File: src/rtl/spi_arb_pkg.sv
// Shared constants for the SPI transaction arbiter: FSM state encoding and byte widths.
package spi_arb_pkg;

    localparam int BYTE_W  = 8;
    localparam int STATE_W = 3;

    localparam logic [BYTE_W-1:0] TIMEOUT_BYTE = 8'hFF;

    localparam logic [STATE_W-1:0] ST_IDLE    = 3'd0;
    localparam logic [STATE_W-1:0] ST_GRANT   = 3'd1;
    localparam logic [STATE_W-1:0] ST_LAUNCH  = 3'd2;
    localparam logic [STATE_W-1:0] ST_WAIT_RX = 3'd3;
    localparam logic [STATE_W-1:0] ST_RESP    = 3'd4;

endpackage

File: src/rtl/rr_arbiter.sv
// Combinational round-robin pick: index of the first requester at or after i_ptr, wrapping.
// The pointer register itself lives in the caller.
module rr_arbiter #(
    parameter int N_REQ = 2,
    parameter int PTR_W = 1
) (
    input  logic [N_REQ-1:0] i_req,
    input  logic [PTR_W-1:0] i_ptr,
    output logic [PTR_W-1:0] o_idx,
    output logic             o_any
);

    logic [2*N_REQ-1:0] w_dbl;
    logic [N_REQ-1:0]   w_rot;

    // Rotating a doubled copy puts requester i_ptr at bit 0.
    assign w_dbl = {i_req, i_req} >> i_ptr;
    assign w_rot = w_dbl[N_REQ-1:0];

    always_comb begin
        o_idx = '0;
        o_any = 1'b0;
        for (int k = 0; k < N_REQ; k++) begin
            if (!o_any && w_rot[k]) begin
                o_any = 1'b1;
                o_idx = PTR_W'((int'(i_ptr) + k) % N_REQ);
            end
        end
    end

endmodule

File: src/rtl/spi_txn_arbiter.sv
// Round-robin sharing of one SPI master between N_REQ byte requesters, one byte exchange per grant.
// Optional WAIT_RX timeout enabled by defining SPI_ARB_TIMEOUT_EN.
module spi_txn_arbiter
    import spi_arb_pkg::*;
#(
    parameter int N_REQ          = 2,
    parameter int SPI_SIZE       = 2,
    parameter int TIMEOUT_CYCLES = 1024
) (
    input  logic                        clk,
    input  logic                        rst,
    input  logic [N_REQ-1:0]            req_valid,
    input  logic [N_REQ*SPI_SIZE-1:0]   req_code,
    input  logic [N_REQ*BYTE_W-1:0]     req_byte,
    output logic [N_REQ-1:0]            req_ready,
    output logic [N_REQ-1:0]            rsp_valid,
    output logic [BYTE_W-1:0]           rsp_byte,
    output logic                        rsp_err,
    output logic [BYTE_W-1:0]           o_TX_Byte_M,
    output logic                        o_TX_DV_M,
    output logic [SPI_SIZE-1:0]         o_SPI_Code,
    input  logic                        i_TX_Ready_M,
    input  logic                        i_RX_DV_M,
    input  logic [BYTE_W-1:0]           i_RX_Byte_M,
    output logic                        busy,
    output logic [STATE_W-1:0]          o_dbg_state
);

    // Handshake: a requester holds req_valid/code/byte stable until its one-cycle req_ready
    // pulse; the operands are captured the cycle the arbiter picks it, and it may drop
    // req_valid after req_ready. rsp_valid is a one-cycle pulse with no back-pressure.

    localparam int PTR_W = (N_REQ > 1) ? $clog2(N_REQ) : 1;

    logic [STATE_W-1:0]  r_state;
    logic [PTR_W-1:0]    r_ptr;
    logic [PTR_W-1:0]    r_win;
    logic [PTR_W-1:0]    w_idx;
    logic                w_any;
    logic [SPI_SIZE-1:0] r_code;
    logic [SPI_SIZE-1:0] w_sel_code;
    logic [BYTE_W-1:0]   r_tx_byte;
    logic [BYTE_W-1:0]   w_sel_byte;
    logic [BYTE_W-1:0]   r_rsp_byte;
    logic [N_REQ-1:0]    w_win_oh;
    logic                w_timeout;

    rr_arbiter #(
        .N_REQ (N_REQ),
        .PTR_W (PTR_W)
    ) u_rr (
        .i_req (req_valid),
        .i_ptr (r_ptr),
        .o_idx (w_idx),
        .o_any (w_any)
    );

    always_comb begin
        w_sel_code = '0;
        w_sel_byte = '0;
        for (int i = 0; i < N_REQ; i++) begin
            if (w_idx == PTR_W'(i)) begin
                w_sel_code = req_code[i*SPI_SIZE +: SPI_SIZE];
                w_sel_byte = req_byte[i*BYTE_W +: BYTE_W];
            end
        end
    end

`ifdef SPI_ARB_TIMEOUT_EN
    localparam int CNT_W = $clog2(TIMEOUT_CYCLES) + 1;

    logic [CNT_W-1:0] r_to_cnt;
    logic             r_rsp_err;

    assign w_timeout = (r_to_cnt == CNT_W'(TIMEOUT_CYCLES - 1));
    assign rsp_err   = r_rsp_err;

    // Held at zero through LAUNCH so the count begins on the first WAIT_RX cycle.
    always_ff @(posedge clk or posedge rst) begin
        if (rst) begin
            r_to_cnt  <= '0;
            r_rsp_err <= 1'b0;
        end else begin
            if (r_state == ST_LAUNCH) begin
                r_to_cnt <= '0;
            end else if (r_state == ST_WAIT_RX) begin
                r_to_cnt <= r_to_cnt + 1'b1;
            end
            if (r_state == ST_WAIT_RX) begin
                if (i_RX_DV_M) begin
                    r_rsp_err <= 1'b0;
                end else if (w_timeout) begin
                    r_rsp_err <= 1'b1;
                end
            end
        end
    end
`else
    assign w_timeout = 1'b0;
    assign rsp_err   = 1'b0;
`endif

    always_ff @(posedge clk or posedge rst) begin
        if (rst) begin
            r_state    <= ST_IDLE;
            r_ptr      <= '0;
            r_win      <= '0;
            r_code     <= '0;
            r_tx_byte  <= '0;
            r_rsp_byte <= '0;
        end else begin
            case (r_state)
                ST_IDLE: begin
                    if (w_any) begin
                        r_win     <= w_idx;
                        r_code    <= w_sel_code;
                        r_tx_byte <= w_sel_byte;
                        r_state   <= ST_GRANT;
                    end
                end
                ST_GRANT: begin
                    r_state <= ST_LAUNCH;
                end
                ST_LAUNCH: begin
                    if (i_TX_Ready_M) begin
                        r_state <= ST_WAIT_RX;
                    end
                end
                ST_WAIT_RX: begin
                    if (i_RX_DV_M) begin
                        r_rsp_byte <= i_RX_Byte_M;
                        r_state    <= ST_RESP;
                    end else if (w_timeout) begin
                        r_rsp_byte <= TIMEOUT_BYTE;
                        r_state    <= ST_RESP;
                    end
                end
                ST_RESP: begin
                    r_ptr   <= (r_win == PTR_W'(N_REQ - 1)) ? '0 : r_win + 1'b1;
                    r_state <= ST_IDLE;
                end
                default: begin
                    r_state <= ST_IDLE;
                end
            endcase
        end
    end

    // Code and TX byte stay registered through IDLE so slave select never glitches.
    assign w_win_oh    = {{(N_REQ-1){1'b0}}, 1'b1} << r_win;
    assign req_ready   = (r_state == ST_GRANT) ? w_win_oh : '0;
    assign rsp_valid   = (r_state == ST_RESP)  ? w_win_oh : '0;
    assign o_TX_DV_M   = (r_state == ST_LAUNCH) && i_TX_Ready_M;
    assign o_TX_Byte_M = r_tx_byte;
    assign o_SPI_Code  = r_code;
    assign rsp_byte    = r_rsp_byte;
    assign busy        = (r_state != ST_IDLE);
    assign o_dbg_state = r_state;

endmodule

File: config.mk
export PLATFORM = asap7
export DESIGN_NAME = spi_txn_arbiter
export DESIGN_NICKNAME = d
export VERILOG_FILES = /design/src/rtl/spi_arb_pkg.sv /design/src/rtl/rr_arbiter.sv /design/src/rtl/spi_txn_arbiter.sv
export SDC_FILE = /design/constraint.sdc
export NUM_CORES = 1
export LEC_CHECK = 0
export BUFFER_PORTS_ARGS = -buffer_cell BUFx2_ASAP7_75t_R
export CAP_MARGIN = 25
export CORE_ASPECT_RATIO = 1.2
export CORE_MARGIN = 1.2
export CORE_UTILIZATION = 35
export CORNER = BC
export DETAILED_ROUTE_END_ITERATION = 12
export PLACE_DENSITY = 0.71
export SETUP_SLACK_MARGIN = 10.0
export SYNTH_ARGS = -nofsm -noshare
export SYNTH_HDL_FRONTEND = slang
export SYNTH_SLANG_ARGS = --single-unit
File: constraint.sdc
# times in ps, capacitances in fF
create_clock -name clk -period 182 [get_ports clk]
set_clock_uncertainty 10 [all_clocks]
set_input_delay 18.2 -clock clk [delete_from_list [all_inputs] [get_ports clk]]
set_output_delay 18.2 -clock clk [all_outputs]
set_load 2 [all_outputs]
* After elaboration in Yosys (flattened, before gate mapping)
Index checks and enable logic that the tools add are counted.
** Operators by class
- Add/sub/neg operators :: 2
- Eq/ne operators :: 7
- Shift operators :: 2
- Mux-type cells :: 14
- Reduce and logical (&&, ||, !) cells :: 8
** Operators with widths (number)
- two-way mux 8 bit :: 2
- case mux 3 bit (4 select lines) :: 1
- two-way mux 3 bit :: 3
- equality test 3 x 2 -> 1 bit, second input constant :: 2
- two-way mux 2 bit :: 3
- two-way mux 1 bit :: 5
- != test 2 bit, second input constant :: 2
- AND reduction 2 bit :: 2
- right shift 4 x 1 -> 2 bit :: 1
- equality test 3 x 1 -> 1 bit, second input constant :: 1
- equality test 3 bit, second input constant :: 1
- logical NOT 3 bit :: 1
- AND reduction 3 bit :: 1
- nonzero test 3 bit :: 1
- adder 1 bit, second input constant :: 2
- logical AND 1 bit :: 2
- != test 2 x 1 -> 1 bit, second input constant :: 1
- left shift 1 x 1 -> 2 bit, first input constant :: 1
- logical NOT 1 bit :: 1
** Word-level totals
- Register bits after elaboration :: 23
- Input port bits :: 34
- Output and inout port bits :: 28
- Word-level logic and storage cells :: 39

* Depth between registers and ports, before layout
- Depth after elaboration :: 7
- Gate-level depth with buffers :: 5
- Mapped depth without buffers :: 3

* By module
From an unflattened synthesis, not the netlist that was laid out.
** Unflattened totals
- Cell total of the unflattened synthesis :: 140
- Area total of the unflattened synthesis :: 18.662 um2
** Modules (own cells, without submodules)
- spi_txn_arbiter :: times used 1, cells each 137, area each 18.415 um2, sequential area each 8.719 um2
- rr_arbiter :: times used 1, cells each 3, area each 0.248 um2, sequential area each 0.000 um2

* Worst setup path after synthesis
OpenSTA, ideal clock, no wires.
- Kind :: register to register
- Start :: register r_state[1], in the netlist o_dbg_state[1]
- End :: register r_code[1], in the netlist o_SPI_Code[1]
- Setup time :: 14.7 ps
- Data arrival time :: 135.3 ps
- Required time :: 157.3 ps
- Slack :: 22.0 ps
- Cell stages (with the launch flop) :: 5
- Buffers on the path :: 1
- Period minus slack after synthesis :: 160.0 ps
- Cell sequence :: DFFASRHQNx1 -> AND3x4 -> NAND2x2 -> BUFx6f -> OA31x2
** Between the ends
- Longest elaborated chain between the ends :: 2
** Ends and longest elaborated chain
- from (decl) :: RTL line spi_txn_arbiter.sv:35 : logic [STATE_W-1:0] r_state;
- from (signal assigned) :: RTL line spi_txn_arbiter.sv:105 : r_state <= ST_IDLE;
- from (signal assigned) :: RTL line spi_txn_arbiter.sv:118 : r_state <= ST_GRANT;
- from (signal assigned) :: RTL line spi_txn_arbiter.sv:122 : r_state <= ST_LAUNCH;
- logical NOT 3 bit :: RTL line spi_txn_arbiter.sv:112 : case (r_state)
- AND reduction 2 bit (no line)
- to (signal assigned) :: RTL line spi_txn_arbiter.sv:116 : r_code <= w_sel_code;
- to (decl) :: RTL line spi_txn_arbiter.sv:40 : logic [SPI_SIZE-1:0] r_code;
Every way passes these cells.
A chain may end at the register's enable or synchronous reset.

* Worst setup path in the final report
- Start :: register r_state[2], in the netlist o_dbg_state[2]
- End :: output req_ready[1]
** Between the ends
- Longest elaborated chain between the ends :: 2
** Ends and longest elaborated chain
- equality test 3 x 1 -> 1 bit :: RTL line spi_txn_arbiter.sv:151 : assign req_ready = (r_state == ST_GRANT) ? w_win_oh : '0;
- two-way mux 2 bit :: RTL line spi_txn_arbiter.sv:151
- to (decl) :: RTL line spi_txn_arbiter.sv:15 : output logic [N_REQ-1:0] req_ready,
Every way passes these cells.

==> metrics.md <==
| Metric | Value |
|---|---|
| Worst path depth | 4 |
| Commonest non-fill, non-tap cell in the layout | BUFx2 |
| Via Count | between 1,500 and 2,000 |
| CTS tree | built |
| Iter 0 DRT Violations | 8 |
| DR pass1 iterations | 2 |
| Relative slew slack | between 50% and 60% |
| Root Buffer | BUFx2 |
| Wirelength per Cell | between 1.5 and 2 um |
| Critical path capture point type | primary output |
| CTS buffer count | 3 |
| Seq/Total Area, Yosys | between 40% and 50% |
| Layout overhead on the synthesized area | 49.2% |
| Final instance area | between 30 and 40 sq um |
| M4 wire len | about 50 um |
| Synthesized area | 20.2 sq um |
| Worst-path clk slew | 28 ps |
| Synth cell types | 22 |
| Routed wire length | ~480 um |
| Gr ovfl total | 0 |
| Ports | 62 |
| Max-slew violation count | 0 |
| Pwr Density | roughly 41,000 nW/um^2 |
| Core area | 55.5 sq um |
| Slowest-stage cell, CP | DFFASRHQNx1 |
| M2 WL | 172 um |
| Worst Setup EP | req_ready[1] |
| Antenna cells | 0 |
| Failing checks | negative setup slack |
| FP Rows | 30 |
| Nets | ~290 |
| Max Cap Viol | 0 |
| Pin count of the biggest net entering global routing | 24 |
| P_leak | 0.0151 uW |
| Required @ worst endpoint | 154 ps |
| Unrepaired setup endpoints after global routing | true |
| First-pass GRT wire length | 770 um |
| Most used cell, CP | BUFx3 |
| R2R Setup Slk | between 10 and 15 ps |
| Max VDD drop | about 7900 uV |
| Setup crit start | o_dbg_state[2] |
| Most frequent cells in the layout | BUFx2 (82), INVx1 (23), DFFASRHQNx1 (23), TIEHIx1 (23), OA21x2 (20) |
| CP max FO | 5 |
| Final setup fails | 3 |
| Peak Freq | 5430 MHz |
| Skew-Pair Late Insertion Delay | approximately 35 ps |
| Post-Syn Instances | ~140 |
| Initial core utilization | 36.4% |
| # DRC | 0 |
| Die height | between 10 and 15 um |
| Routability cong. | a little over 0.5 |
| H-tree levels | 1 |
| Syn Area/Cell | 0.142 sq um |
| Total power | about 1200 uW |
| Share of post-route cells with drive strength above 1 | between 50% and 60% |
| M3 WL | 232 um |
| Die W | 9.34 um |
| Period minus WS final | between 150 and 200 ps |
| Setup TNS | -3.78 ps |
| Top delay family on crit path | buffers and inverters |
| Yosys warning total | 1 |
| Worst-case clock buffer depth | 2 |
| Place WS | about 17 ps |
| Min-Delay Path Class | in -> async |
| IO Port Bufs | 60 |
| Die area | ~100 sq um |
| Worst-margin pin slew | 141 ps |
| Reg2Reg Launch Point | r_ptr |
| Cells along the critical path | BUFx3, BUFx6f, AND4x1, BUFx3 |
| Worst setup SP type | flop |
| Synth Register Bits | 23 |
| R2R depth | 4 |
| Final Hold Viols | 0 |
| Post-route setup slack | -2.26 ps |
| Worst EP arrival | around 160 ps |
| Clock Sinks | 23 |
| CP peak stage delay | 47 ps |
| Total track usage | under 10% |
| Critical path class | reg -> out |
| Crit path buffers/inverters | 3 |
| Crit share post-route | 101% |
| Status | finished, violations left |
| Vias per cell | around 5.4 |
| R2R Path End | o_SPI_Code[0] |
| Number of global-route vias before repair | about 1,700 |
| Placed cell area | ~27 sq um |
| Post-DRT Antenna Nets | 0 |
| DP HPWL | 362 um |
==> sequential cells by signal, summed over array words and instances, names as in the netlist <==
| register | flops |
|---|---|
| rsp_byte | 8 |
| r_win | 1 |
| o_SPI_Code | 2 |
| o_TX_Byte_M | 8 |
| o_dbg_state | 3 |
| r_ptr | 1 |
==> kinds of logic after synthesis <==
family / Yosys count / synth area share, %
compound gates: 42 / 26.3
buf+inv: 38 / 11.8
simple gates: 37 / 18.3
flops: 23 / 43.1
other cells: 2 / 0.433
==> through the flow <==
step                      utilization (%)  hold WS [ps]  instances
after global placement               48.0          35.3        278
after CTS                            53.9          2.90        316
after detailed placement             48.0          35.3        278
after global routing                 54.3         0.684        318
final                                54.3          2.32        318
after floorplan                         -          22.6        164
==> final cells by class <==
| type | count | area, sq um |
|---|---|---|
| multi-input combinational | 80 | 9.24 |
| inverter | 27 | 1.25 |
| timing repair buffer | 100 | 7.87 |
| clock buffer | 4 | 0.292 |
| sequential | 23 | 8.72 |
| fill | 287 | 25.4 |
| tie | 24 | 1.05 |
| tap | 60 | 1.75 |
==> synth_stat cells <==
master	n	area share [%]
AND4x1	4	2.0
AO21x2	1	0.50
NAND2x1	2	0.87
INVx1	24	5.2
BUFx2	6	2.2
AND3x4	1	1.0
DFFASRHQNx1	23	43
OA31x2	10	11
OAI21x1	1	0.58
OA21x2	20	10
NOR2x1	1	0.43
TIEHIx1	1	0.22
OR5x1	8	4.6
BUFx6f	5	3.6
AND2x2	3	1.3
OR3x1	2	0.87
AND3x1	14	6.1
INVx2	3	0.87
TIELOx1	1	0.22
AO21x1	10	4.3
NAND2x2	1	0.72
OR2x2	1	0.43
==> how the worst min path moves through the flow <==
stage                startpoint              to  slack, ps
detailed placement  req_byte[5]  o_TX_Byte_M[5]         35
floorplan             i_RX_DV_M  o_dbg_state[2]         23
global route          i_RX_DV_M  o_dbg_state[2]        0.7
global placement    req_byte[7]  o_TX_Byte_M[7]         35
finish                      rst  o_TX_Byte_M[1]          2
CTS                         rst     rsp_byte[3]          3
==> report_power, final <==
part | total [uW] | switching [uW] | internal (uW)
clock | 84.8 | 55.3 | 29.5
combinational | 784 | 356 | 428
sequential | 375 | 38.2 | 336
total | 1240 | 450 | 794
==> layer usage <==
metal | GRT usage [%] | part of all wire [%] | vias up
M5 | 2.32 | 4.6 | 0
M2 | 12.5 | 36 | 886
M1 | - | - | 695
M7 | 0 | 0 | -
M6 | 0 | 0 | 0
M3 | 12.8 | 49 | 115
M4 | 2.12 | 10 | 25
==> timing repair <==
item                                    in CTS  in global routing
hold buffers                                23                  0
endpoints found under the setup margin       7                 17
endpoints found under the hold margin       11                  0
gates cloned                                 0                  1
setup buffers                               11                  1
pin swaps                                    4                  2
gates resized for setup                     13                  2
Power figures use the tool's default switching activity.
